## src/rtl/perf_monitor_if.sv

```systemverilog
// Bus between an RV32I core tap and perf_monitor: control, trace inputs and counter read port.
// master = core/debug side driving the taps, slave = the monitor itself.
interface perf_monitor_if #(
    parameter int CNT_W   = 32,
    parameter int NUM_EVT = 4
) ();
    localparam int SEL_W = $clog2(NUM_EVT + 3);

    logic                 i_en;
    logic                 i_clr;
    logic                 i_insn_vld;
    logic [31:0]          i_instr;
    logic [NUM_EVT-1:0]   i_evt;
    logic [SEL_W-1:0]     i_rd_sel;
    logic [CNT_W-1:0]     o_rd_data;
    logic [NUM_EVT+2:0]   o_ovf;
    logic [1:0]           o_state;
    logic                 o_halted;

    modport master (
        output i_en, i_clr, i_insn_vld, i_instr, i_evt, i_rd_sel,
        input  o_rd_data, o_ovf, o_state, o_halted
    );

    modport slave (
        input  i_en, i_clr, i_insn_vld, i_instr, i_evt, i_rd_sel,
        output o_rd_data, o_ovf, o_state, o_halted
    );
endinterface

```

## src/rtl/perf_monitor.sv

```systemverilog
// Pipeline performance monitor: cycle/valid/bubble/event counters with halt-triggered freeze.
// Define PERF_MON_SAT_EN to make counters saturate instead of wrapping.
module perf_monitor #(
    parameter int          CNT_W     = 32,
    parameter int          NUM_EVT   = 4,
    parameter logic [31:0] HALT_INSN = 32'h0000006f,
    parameter int          HALT_HOLD = 4
) (
    input  logic           i_clk,
    input  logic           i_rstn,
    perf_monitor_if.slave  bus
);
    localparam int NUM_CNT = NUM_EVT + 3;
    localparam int HOLD_W  = 8;

    typedef enum logic [1:0] {
        ST_IDLE   = 2'd0,
        ST_RUN    = 2'd1,
        ST_DRAIN  = 2'd2,
        ST_HALTED = 2'd3
    } state_t;

    state_t                     state_reg;
    logic                       halted_reg;
    logic [HOLD_W-1:0]          hold_reg;
    logic [CNT_W-1:0]           rd_data_reg;
    logic [CNT_W-1:0]           rd_data_next;
    logic [NUM_CNT*CNT_W-1:0]   cnt_flat;
    logic [NUM_CNT-1:0]         ovf_flat;
    logic [NUM_CNT-1:0]         inc;
    logic                       count_en;

    // The hold countdown keeps running while paused; only counters honour i_en.
    assign count_en = bus.i_en && ((state_reg == ST_RUN) || (state_reg == ST_DRAIN));

    assign inc[0] = 1'b1;
    assign inc[1] = bus.i_insn_vld;
    assign inc[2] = ~bus.i_insn_vld;

    genvar gi;
    generate
        for (gi = 0; gi < NUM_EVT; gi++) begin : g_evt
            assign inc[3 + gi] = bus.i_evt[gi];
        end

        for (gi = 0; gi < NUM_CNT; gi++) begin : g_cnt
            logic [CNT_W-1:0] cnt_reg;
            logic             ovf_reg;
            logic             at_max;

            assign at_max = &cnt_reg;

            always_ff @(posedge i_clk or negedge i_rstn) begin
                if (!i_rstn) begin
                    cnt_reg <= '0;
                    ovf_reg <= 1'b0;
                end else if (bus.i_clr) begin
                    cnt_reg <= '0;
                    ovf_reg <= 1'b0;
                end else if (count_en && inc[gi]) begin
                    if (at_max) begin
                        ovf_reg <= 1'b1;
`ifdef PERF_MON_SAT_EN
                        cnt_reg <= cnt_reg;
`else
                        cnt_reg <= '0;
`endif
                    end else begin
                        cnt_reg <= cnt_reg + CNT_W'(1);
                    end
                end
            end

            assign cnt_flat[gi*CNT_W +: CNT_W] = cnt_reg;
            assign ovf_flat[gi]                = ovf_reg;
        end
    endgenerate

    // Hold counter starts at HALT_HOLD-1 so DRAIN lasts exactly HALT_HOLD edges.
    always_ff @(posedge i_clk or negedge i_rstn) begin
        if (!i_rstn) begin
            state_reg  <= ST_IDLE;
            hold_reg   <= '0;
            halted_reg <= 1'b0;
        end else if (bus.i_clr) begin
            state_reg  <= ST_IDLE;
            hold_reg   <= '0;
            halted_reg <= 1'b0;
        end else begin
            case (state_reg)
                ST_IDLE: begin
                    if (bus.i_en) state_reg <= ST_RUN;
                end
                ST_RUN: begin
                    if (bus.i_instr == HALT_INSN) begin
                        state_reg <= ST_DRAIN;
                        hold_reg  <= HOLD_W'(HALT_HOLD - 1);
                    end
                end
                ST_DRAIN: begin
                    if (hold_reg == '0) begin
                        state_reg  <= ST_HALTED;
                        halted_reg <= 1'b1;
                    end else begin
                        hold_reg <= hold_reg - HOLD_W'(1);
                    end
                end
                default: begin
                    state_reg <= ST_HALTED;
                end
            endcase
        end
    end

    // Out-of-range selects read as zero.
    always_comb begin
        rd_data_next = '0;
        for (int i = 0; i < NUM_CNT; i++) begin
            if (int'(bus.i_rd_sel) == i) rd_data_next = cnt_flat[i*CNT_W +: CNT_W];
        end
    end

    always_ff @(posedge i_clk or negedge i_rstn) begin
        if (!i_rstn) rd_data_reg <= '0;
        else         rd_data_reg <= rd_data_next;
    end

    assign bus.o_rd_data = rd_data_reg;
    assign bus.o_ovf     = ovf_flat;
    assign bus.o_state   = state_reg;
    assign bus.o_halted  = halted_reg;
endmodule

```

## src/flat_wrapper.sv

```systemverilog
// flat-port wrapper written by rule: the top's interface ports become plain ports
module perf_monitor_flat 
#(
    parameter int          CNT_W     = 32,
    parameter int          NUM_EVT   = 4,
    parameter logic [31:0] HALT_INSN = 32'h0000006f,
    parameter int          HALT_HOLD = 4
)
  (i_clk, i_rstn, bus_i_en, bus_i_clr, bus_i_insn_vld, bus_i_instr, bus_i_evt, bus_i_rd_sel, bus_o_rd_data, bus_o_ovf, bus_o_state, bus_o_halted);
  perf_monitor_if #(.CNT_W(CNT_W), .NUM_EVT(NUM_EVT)) bus_i ();
  input  logic i_clk;
  input  logic i_rstn;
  input wire logic [$bits(bus_i.i_en)-1:0] bus_i_en;
  input wire logic [$bits(bus_i.i_clr)-1:0] bus_i_clr;
  input wire logic [$bits(bus_i.i_insn_vld)-1:0] bus_i_insn_vld;
  input wire logic [$bits(bus_i.i_instr)-1:0] bus_i_instr;
  input wire logic [$bits(bus_i.i_evt)-1:0] bus_i_evt;
  input wire logic [$bits(bus_i.i_rd_sel)-1:0] bus_i_rd_sel;
  output wire logic [$bits(bus_i.o_rd_data)-1:0] bus_o_rd_data;
  output wire logic [$bits(bus_i.o_ovf)-1:0] bus_o_ovf;
  output wire logic [$bits(bus_i.o_state)-1:0] bus_o_state;
  output wire logic [$bits(bus_i.o_halted)-1:0] bus_o_halted;
  assign bus_i.i_en = bus_i_en;
  assign bus_i.i_clr = bus_i_clr;
  assign bus_i.i_insn_vld = bus_i_insn_vld;
  assign bus_i.i_instr = bus_i_instr;
  assign bus_i.i_evt = bus_i_evt;
  assign bus_i.i_rd_sel = bus_i_rd_sel;
  assign bus_o_rd_data = bus_i.o_rd_data;
  assign bus_o_ovf = bus_i.o_ovf;
  assign bus_o_state = bus_i.o_state;
  assign bus_o_halted = bus_i.o_halted;
  perf_monitor #(.CNT_W(CNT_W), .NUM_EVT(NUM_EVT), .HALT_INSN(HALT_INSN), .HALT_HOLD(HALT_HOLD)) u_core (.i_clk(i_clk), .i_rstn(i_rstn), .bus(bus_i));
endmodule
```

## config.mk

```make
export PLATFORM = asap7
export DESIGN_NAME = perf_monitor_flat
export DESIGN_NICKNAME = d
export VERILOG_FILES = /design/src/rtl/perf_monitor_if.sv /design/src/rtl/perf_monitor.sv /design/src/flat_wrapper.sv
export SDC_FILE = /design/constraint.sdc
export NUM_CORES = 1
export LEC_CHECK = 0
export BUFFER_PORTS_ARGS = -buffer_cell BUFx2_ASAP7_75t_R
export CORE_ASPECT_RATIO = 1.1
export CORE_MARGIN = 0.5
export CORE_UTILIZATION = 40
export CORNER = BC
export DETAILED_ROUTE_END_ITERATION = 10
export PLACE_DENSITY_LB_ADDON = 0.2
export SLEW_MARGIN = 20
export SYNTH_ARGS = -nofsm -noshare
export SYNTH_HDL_FRONTEND = slang
export SYNTH_SLANG_ARGS = --single-unit
```

## constraint.sdc

```tcl
# times in ps, capacitances in fF
create_clock -name i_clk -period 835 [get_ports i_clk]
set_clock_uncertainty 20 [all_clocks]
set_input_delay 167 -clock i_clk [delete_from_list [all_inputs] [get_ports i_clk]]
set_output_delay 167 -clock i_clk [all_outputs]
set_load 10 [all_outputs]
```

==> results by group, run 1 <==
Cells and area
  – Antenna cell count: 0
  – Final Cell Area: approximately 250 um2
  – Area growth, synth to finish: 10.6%
  – Seq. cell area: between 100 and 150 um2
  – Footprint of the multi-input gates: ~110 um2
  – Final core utilization: about 45%
  – Fraction of layout cells with a size suffix above 1: a little under a third
  – Fill count: ~2800
  – Most frequent cells in the layout: 274 x DFFASRHQNx1, 274 x TIEHIx1, 153 x AND2x2
  – Max FFs per register: ~220
  – Final Net Count: 1829

Worst setup path
  – Crit. End Element: register
  – CP Max Fanout: 94
  – Worst Setup Path Type: primary input to register
  – Startpoint types: primary input
  – WP data required: ~870 ps
  – CP arrival: between 500 and 600 ps

Synth
  – Count of cell types in the netlist: 34
  – Yosys top cell area share: a little under half
  – Mapped cell area: approximately 230 um2
  – Syn avg cell area: ~0.15 um2
  – Count of synthesis-stage warnings from yosys: 1
  – Leading area contributor after synthesis: DFFASRHQNx1
  – Post-Syn Instances: around 1500
  – FF+latch count, synth: between 200 and 300
  – Post-synthesis sequential area ratio: between 40 and 50%
  – Post-synth ARST share: between 90% and 100%
  – Main synth FF type: DFFASRHQNx1
  – Cells taking the most area after synthesis: DFFASRHQNx1 46%, XOR2x2 7.9%, AND2x2 5.9%, OR3x1 5.4%, OR4x1 4.4%

Placement
  – Post-place instance area: around 240 um2
  – Final estimated routing congestion in global placement: 0.621
  – Post-DP HPWL: 4460 um
  – Port Buffers: 85
  – Pre-CTS setup slack: roughly 330 ps

Die
  – IO Pins: 86
  – DIE HEIGHT: between 20 and 30 um
  – Initial Utilization: approximately 40%
  – Core ar.: roughly 560 um2
  – Num rows: between 90 and 100
  – Die width: about 24 um
  – Die Area: about 610 um2

Detailed routing
  – WL M3: approximately 3100 um
  – Final ANT Viol Nets: 0
  – DR WL M4: between 500 and 600 um
  – DR pass1 iterations: 4
  – DRT Wirelength: between 6000 and 7000 um
  – Top Layer Used: M5
  – M2 wire length: approximately 2200 um
  – Remaining DRCs: 0
  – First DRT Iteration DRCs: around 420
  – Avg Vias per Cell: approximately 8.2
  – Vias: 16200
  – DR WL/cell: 3.08 um

Pwr
  – Peak supply drop: 1430 uV
  – P_leak: 0.119 uW
  – PD cells: between 2000 and 3000 nW/um2

STA
  – Worst hold margin: approximately 19 ps
  – Setup TNS: 0 ps
  – Final setup viols: 0
  – Slew @ Worst Pin: 277 ps
  – Worst Slack Setup Final: 360 ps
  – Unrepaired setup endpoints after global routing: no
  – Hold Fails Final Rpt: 0
  – Final period util: 56.9%
  – Post-layout min period: roughly 470 ps
  – Relative slew slack: between 10% and 20%
  – Max-slew violations: 0
  – Fmax: ~2100 MHz

GRT
  – Largest net degree at the start of global routing: 118
  – First-pass GRT wire length: 8840 um
  – Vias in the first global route: between 10000 and 15000
  – Total track usage: 11.8%
  – Remaining Overflow, GRT: 0

Clocking
  – CTS Sinks: 274
  – Worst-Skew Late Latency: around 66 ps
  – Hold Buf Count CTS: 0
  – Clk buf depth: 3
  – CTS tree: built
  – Post_cts resized: 0
  – Post-CTS setup buffers: 0
  – Clock Pin Slew Worst Setup and Hold Paths: about 12 ps
  – H-tree levels: 1
  – Num CTS Buffers: 17
  – Root buf cell: BUFx8

Status
  – Status: finished clean

Run
  – Max-Cap Viols: 0

Min path
  – HP Class: register to register
[report_power, final]
group          internal (uW)  switching, uW  total, uW
logic                   20.3           59.0       79.3
clock network            204            178        382
registers                274           3.22        277
[layout make-up]
cell class	instances	area share [%]
Timing Repair Buffer	89	2.73
Clock inverter	1	0.0408
Clock buffer	25	2.46
Inverter	95	1.67
Multi-Input combinational cell	1034	44.7
Tie cell	274	4.79
Sequential cell	274	41.5
Tap cell	184	2.14
[Yosys cell counts (all sizes together), types with 4 or more instances]
| library cell | instances |
|---|---|
| AND2 | 154 |
| AND3 | 81 |
| AND4 | 4 |
| AO21 | 43 |
| AOI21 | 14 |
| BUF | 86 |
| DFFASRHQN | 274 |
| INV | 95 |
| NAND2 | 51 |
| NOR2 | 31 |
| OA21 | 9 |
| OA211 | 25 |
| OA22 | 53 |
| OA222 | 6 |
| OAI21 | 52 |
| OAI22 | 29 |
| OR2 | 48 |
| OR3 | 141 |
| OR4 | 98 |
| OR5 | 53 |
| XNOR2 | 24 |
| XOR2 | 111 |
[final timing paths]
check                      slack [ps]  depth (start not counted)                     endpoint                   from
min in group asynchronous          91                          1  u_core.g_cnt[6].cnt_reg[18]                 i_rstn
min                                19                          1          u_core.bus.o_halted    u_core.bus.o_halted
max                               360                          4  u_core.g_cnt[5].cnt_reg[15]              bus_i_clr
min reg2reg                        19                          1          u_core.bus.o_halted    u_core.bus.o_halted
max reg2reg                       452                          6  u_core.g_cnt[4].cnt_reg[22]  u_core.bus.o_state[1]
max in group asynchronous         556                          2   u_core.g_cnt[4].cnt_reg[5]                 i_rstn
[metrics by stage]
stage	power [uW]	instances
3_5_place_dp	362	1950
4_1_cts	741	1976
6_report	738	1976
2_1_floorplan	340	1763
3_3_place_gp	362	1950
5_1_grt	758	1976
[logic make-up (layout without fill, tap and decap cells)]
family	Yosys count	after routing	share of synthesized area, %
xor gates and xnor gates	135	135	9.57
buffers and inverters	181	210	4.71
DFF	274	274	45.9
AOI/OAI and AO/OA	236	236	12.8
other	1	274	0.0193
and+or+nand+nor	663	663	27.0
[critical path, stage by stage]
cell	delay, ps
BUFx2	69
INVx3	73
BUFx6f	41
OA211x2	75
[metal layers]
metal	up-vias	GRT usage, %
M7	-	0
M2	9444	27.2
M5	0	2.50
M4	98	2.69
M3	1080	25.0
M6	0	0
M1	5565	-
No activity file was read; power rests on OpenSTA's default activity.
==> run 2: changes to the inputs <==
clock period = 440 ps   (was 835 ps; I/O delays follow)
==> run 2 against run 1 <==
Net effect:
- die area unchanged
- power up 95%
- utilization up 0.36 points
- final cell count up 0.76%
- critical path depth up 2
- sequential power up 89%
- critical path type is now register to register
- highest routed layer unchanged
==> results by group, run 2 (synthesis results as in run 1) <==
Cells and area
  – Fraction of layout cells with a size suffix above 1: 31.0% (was 30.5%)
  – Max FFs per register: 224 (unchanged)
  – Fill count: 2799 (was 2842)
  – Antenna cell count: 0 (unchanged)
  – Area growth, synth to finish: 11.4% (was 10.6%)
  – Final Net Count: 1842 (was 1829)
  – Most frequent cells in the layout: 274 x DFFASRHQNx1, 274 x TIEHIx1, 153 x AND2x2 (unchanged)

Clocking
  – Clk buf depth: 3 (unchanged)
  – Root buf cell: BUFx8 (unchanged)
  – Post-CTS setup buffers: 0 (unchanged)
  – CTS tree: built (unchanged)
  – Worst-Skew Late Latency: 68 ps (was 66 ps)
  – Hold Buf Count CTS: 0 (unchanged)
  – Post_cts resized: 0 (unchanged)
  – Num CTS Buffers: 16 (was 17)
  – Clock Pin Slew Worst Setup and Hold Paths: 18 ps (was 12 ps)
  – CTS Sinks: 274 (unchanged)
  – H-tree levels: 1 (unchanged)

STA
  – Max-slew violations: 0 (unchanged)
  – Post-layout min period: approximately 340 ps
  – Unrepaired setup endpoints after global routing: no (unchanged)
  – Relative slew slack: 40.9% (was 13.3%)
  – Final period util: 78.3%
  – Setup TNS: 0 ps (unchanged)
  – Slew @ Worst Pin: 189 ps (was 277 ps)
  – Fmax: ~2900 MHz
  – Final setup viols: 0 (unchanged)
  – Hold Fails Final Rpt: 0 (unchanged)

Die
  – Core ar.: 562 um2 (unchanged)
  – Die width: 23.7 um (unchanged)
  – IO Pins: 86 (unchanged)
  – Die Area: 615 um2 (unchanged)
  – Num rows: 92 (unchanged)
  – Initial Utilization: 40.3% (unchanged)
  – DIE HEIGHT: 26.0 um (unchanged)

GRT
  – Largest net degree at the start of global routing: 95 (was 118)
  – Remaining Overflow, GRT: 0 (unchanged)
  – Vias in the first global route: 13900 (was 14100)
  – Total track usage: 11.2% (was 11.8%)
  – First-pass GRT wire length: 8490 um (was 8840 um)

Worst setup path
  – Critical path cell sequence: XNOR2x1, OR3x1, OR5x1, OR4x1, XOR2x2, AND2x2 (was BUFx2, INVx3, BUFx6f, OA211x2)
  – Worst path bufs/invs: 0 (was 3)
  – Worst path max stage delay: 65 ps (was 75 ps)
  – Top delay family on crit path: simple AND/OR/NAND/NOR gates (was buffers and inverters)
  – Crit. End Element: register (unchanged)
  – CP arrival: 375 ps (was 511 ps)
  – Worst Setup Path Type: register to register (was primary input to register)
  – CP Max Fanout: 14 (was 94)
  – WP data required: 471 ps (was 871 ps)
  – Startpoint types: register (was primary input)
  – Reg2Reg Setup Slack: 95 ps (was 452 ps)
  – Slowest cell on crit path: DFFASRHQNx1 (was OA211x2)

Detailed routing
  – Remaining DRCs: 0 (unchanged)
  – DR WL/cell: 2.91 um (was 3.08 um)
  – Vias: 16100 (was 16200)
  – DRT Wirelength: 5790 um (was 6100 um)
  – DR pass1 iterations: 4 (unchanged)
  – Final ANT Viol Nets: 0 (unchanged)
  – First DRT Iteration DRCs: 431 (was 416)
  – Avg Vias per Cell: 8.11 (was 8.19)

Status
  – Status: finished clean (unchanged)

Placement
  – Port Buffers: 85 (unchanged)
  – Final estimated routing congestion in global placement: 0.601 (was 0.621)
  – Post-DP HPWL: 4240 um (was 4460 um)

Pwr
  – P_leak: 0.121 uW (was 0.119 uW)
  – Peak supply drop: 3050 uV (was 1430 uV)
  – PD cells: 5710 nW/um2 (was 2950 nW/um2)
  – Pwr Total: 1440 uW (was 738 uW)

Min path
  – HP Class: primary input to async pin (was register to register)

Run
  – Max-Cap Viols: 0 (unchanged)
## run 2: changes by cell type in the layout (fill, tap and decap cells not counted)
| cell | previous run | this run |
|---|---|---|
| INVx5 | 1 | 2 |
| BUFx12 | 1 | 4 |
| BUFx6f | 4 | 5 |
| BUFx3 | 0 | 12 |
| BUFx2 | 87 | 84 |
| BUFx16f | 14 | 15 |
| INVx4 | 0 | 1 |
| BUFx8 | 7 | 6 |
## run 2: final cells by class
class	count	area, um2	area share [%]
Timing Repair Buffer	103	8.34	3.30
Clock buffer	24	6.47	2.56
Multi-Input combinational cell	1034	112	44.3
Tap cell	184	5.37	2.13
Inverter	95	4.18	1.66
Clock inverter	3	0.292	0.116
Sequential cell	274	104	41.2
Tie cell	274	12.0	4.75
## run 2: power by group
group	switching [uW]	total, uW	internal [uW]
combinational	115	157	41.4
sequential	4.61	523	519
clock	345	762	417
total	465	1440	977
## run 2: path summary, 6_finish.rpt
path	startpoint	to	depth (start not counted)
min in group i_clk	u_core.bus.o_halted	u_core.bus.o_halted	1
min	i_rstn	u_core.g_cnt[2].cnt_reg[14]	1
max reg2reg	u_core.bus.o_state[1]	u_core.g_cnt[3].cnt_reg[24]	6
max in group asynchronous	i_rstn	u_core.g_cnt[5].cnt_reg[24]	2
max	u_core.bus.o_state[1]	u_core.g_cnt[3].cnt_reg[24]	6
min reg2reg	u_core.bus.o_halted	u_core.bus.o_halted	1
## run 2: metrics by stage
| step | setup slack [ps] | std cells | util (%) | cell area, um2 | hold slack, ps |
|---|---|---|---|---|---|
| global placement | 70.3 | 1963 | 43.6 | 245 | 18.4 |
| global route | 91.6 | 1991 | 44.9 | 252 | 7.07 |
| CTS | 97.8 | 1990 | 44.8 | 252 | 19.0 |
| finish | 95.3 | 1991 | 44.9 | 252 | 9.27 |
| detailed placement | 68.4 | 1963 | 43.6 | 245 | 18.3 |
| floorplan | 131 | 1763 | - | 238 | 17.1 |
## run 2: per-layer routing
layer | routed length (um) | part of all wire, % | track usage [%] | vias to the layer above
M1 | - | - | - | 5595
M3 | 2970 | 51 | 23.4 | 1011
M6 | 0 | 0 | 0 | 0
M4 | 509 | 8.8 | 2.02 | 65
M5 | 78 | 1.3 | 1.33 | 0
M2 | 2230 | 39 | 27.7 | 9473
M7 | 0 | 0 | 0 | -
==> run 3: changes to the inputs <==
clock period = 320 ps   (was 440 ps; I/O delays follow)
==> run 3 against run 2 <==
Net effect:
- routed wire length is 1.5% higher
- design area grew 2.0%
- largest power group unchanged
- the flow now finishes with violations (hold timing)
- sequential power is 37% higher
==> results by group, run 3 (synthesis results as in run 1) <==
Status
  – Status: finished, violations left (was finished clean)
  – Violated checks: hold timing

Pwr
  – P_leak: 0.128 uW (was 0.121 uW)
  – Peak supply drop: 3850 uV (was 3050 uV)
  – PD cells: 7580 nW/um2 (was 5710 nW/um2)

STA
  – Final setup viols: 0 (unchanged)
  – Worst hold margin: -1.55 ps (was 9.27 ps)
  – Hold Fails Final Rpt: 1 (was 0)
  – Slew @ Worst Pin: 141 ps (was 189 ps)
  – Setup TNS: 0 ps (unchanged)
  – Post-layout min period: 306 ps (was 345 ps)
  – Unrepaired setup endpoints after global routing: no (unchanged)
  – Relative slew slack: 55.9% (was 40.9%)
  – Fmax: 3270 MHz (was 2900 MHz)
  – Max-slew violations: 0 (unchanged)
  – Final period util: 95.6% (was 78.3%)

Worst setup path
  – CP arrival: 337 ps (was 375 ps)
  – Critical path cell sequence: XNOR2x1, OR3x1, OR4x1, OR5x1, XOR2x2, AND2x2 (was XNOR2x1, OR3x1, OR5x1, OR4x1, XOR2x2, AND2x2)
  – CP Max Fanout: 14 (unchanged)
  – Startpoint types: register (unchanged)
  – Worst Setup Path Type: register to register (unchanged)
  – Worst path max stage delay: 51 ps (was 65 ps)
  – Worst path bufs/invs: 0 (unchanged)
  – WP data required: 351 ps (was 471 ps)
  – Top delay family on crit path: simple AND/OR/NAND/NOR gates (unchanged)
  – Slowest cell on crit path: OR3x1 (was DFFASRHQNx1)
  – Crit. End Element: register (unchanged)

Clocking
  – Post-CTS setup buffers: 0 (unchanged)
  – Worst-Skew Late Latency: 68 ps (about the same)
  – CTS Sinks: 274 (unchanged)
  – Root buf cell: BUFx8 (unchanged)
  – Clock Pin Slew Worst Setup and Hold Paths: 13 ps (was 18 ps)
  – Post_cts resized: 0 (unchanged)
  – H-tree levels: 1 (unchanged)
  – Hold Buf Count CTS: 1 (was 0)
  – CTS tree: built (unchanged)
  – Clk buf depth: 3 (unchanged)
  – Num CTS Buffers: 17 (was 16)

Cells and area
  – Fraction of layout cells with a size suffix above 1: 33.3% (was 31.0%)
  – Final Cell Area: 257 um2 (was 252 um2)
  – Final Net Count: 1902 (was 1842)
  – Most frequent cells in the layout: 274 x DFFASRHQNx1, 274 x TIEHIx1, 153 x AND2x2 (unchanged)
  – Antenna cell count: 0 (unchanged)
  – Non-Filler Instances: 2051 (was 1991)
  – Max FFs per register: 224 (unchanged)
  – Area growth, synth to finish: 13.7% (was 11.4%)
  – Final core utilization: 45.8% (was 44.9%)

Die
  – Initial Utilization: 40.3% (unchanged)
  – DIE HEIGHT: 26.0 um (unchanged)
  – Num rows: 92 (unchanged)
  – IO Pins: 86 (unchanged)
  – Die width: 23.7 um (unchanged)
  – Core ar.: 562 um2 (unchanged)
  – Die Area: 615 um2 (unchanged)

GRT
  – Vias in the first global route: 14200 (was 13900)
  – Largest net degree at the start of global routing: 70 (was 95)
  – Remaining Overflow, GRT: 0 (unchanged)
  – Total track usage: 11.4% (was 11.2%)
  – First-pass GRT wire length: 8620 um (was 8490 um)

Placement
  – Final estimated routing congestion in global placement: 0.614 (was 0.601)
  – Post-place instance area: 251 um2 (was 245 um2)
  – Cells after DPL: 2022 (was 1963)
  – Port Buffers: 85 (unchanged)
  – Post-DP HPWL: 4450 um (was 4240 um)

Detailed routing
  – Remaining DRCs: 0 (unchanged)
  – Final ANT Viol Nets: 0 (unchanged)
  – First DRT Iteration DRCs: 514 (was 431)
  – Avg Vias per Cell: 7.97 (was 8.11)
  – DR WL/cell: 2.86 um (was 2.91 um)
  – DRT Wirelength: 5870 um (was 5790 um)
  – Vias: 16300 (was 16100)
  – DR pass1 iterations: 4 (unchanged)

Run
  – Max-Cap Viols: 0 (unchanged)

Min path
  – HP Class: primary input to async pin (unchanged)
[run 3: worst paths after layout]
| check | from | endpoint | slack, ps | depth (start not counted) |
|---|---|---|---|---|
| setup / recovery | u_core.bus.o_state[0] | u_core.g_cnt[6].cnt_reg[24] | 14 | 6 |
| max in group asynchronous | i_rstn | u_core.g_cnt[5].cnt_reg[24] | 192 | 3 |
| hold / removal | i_rstn | u_core.g_cnt[6].cnt_reg[28] | -2 | 2 |
| min in group i_clk | bus_i_rd_sel[2] | u_core.bus.o_rd_data[4] | 12 | 2 |
| setup reg to reg | u_core.bus.o_state[0] | u_core.g_cnt[6].cnt_reg[24] | 14 | 6 |
| hold reg to reg | u_core.bus.o_halted | u_core.bus.o_halted | 19 | 1 |
[run 3: area by class of cell]
class / instances / area [um2]
Clock inverter: 4 / 0.350
Inverter: 95 / 4.18
Tie cell: 274 / 12.0
Clock buffer: 24 / 6.11
Multi-Input combinational cell: 1034 / 112
Tap cell: 184 / 5.37
Timing Repair Buffer: 162 / 13.7
Sequential cell: 274 / 104
Fill cell: 2866 / 305
[run 3: stage by stage]
step | setup slack, ps | power (uW)
detailed placement | 16.4 | 961
global placement | 16.9 | 961
finish | 14.0 | 1950
global route | 8.08 | 2010
CTS | 14.8 | 1960
floorplan | 34.0 | 887
[run 3: worst reg2reg max path, stage delays in order (launching register included)]
cell,delay [ps]
DFFASRHQNx1,48
XNOR2x1,46
OR3x1,53
OR4x1,47
OR5x1,38
XOR2x2,25
AND2x2,14
[run 3: layer usage]
metal	share of wire [%]	global-route usage [%]	wire [um]
M6	0	0	0
M5	1.9	1.74	109
M4	8.7	2.22	512
M2	38	27.9	2250
M3	51	23.8	3000
M7	0	0	0
[run 3: power by group]
group	leakage [uW]	internal [uW]	switching (uW)
combinational	0.0949	65.1	162
sequential	0.0273	713	4.69
clock	0.00625	538	470
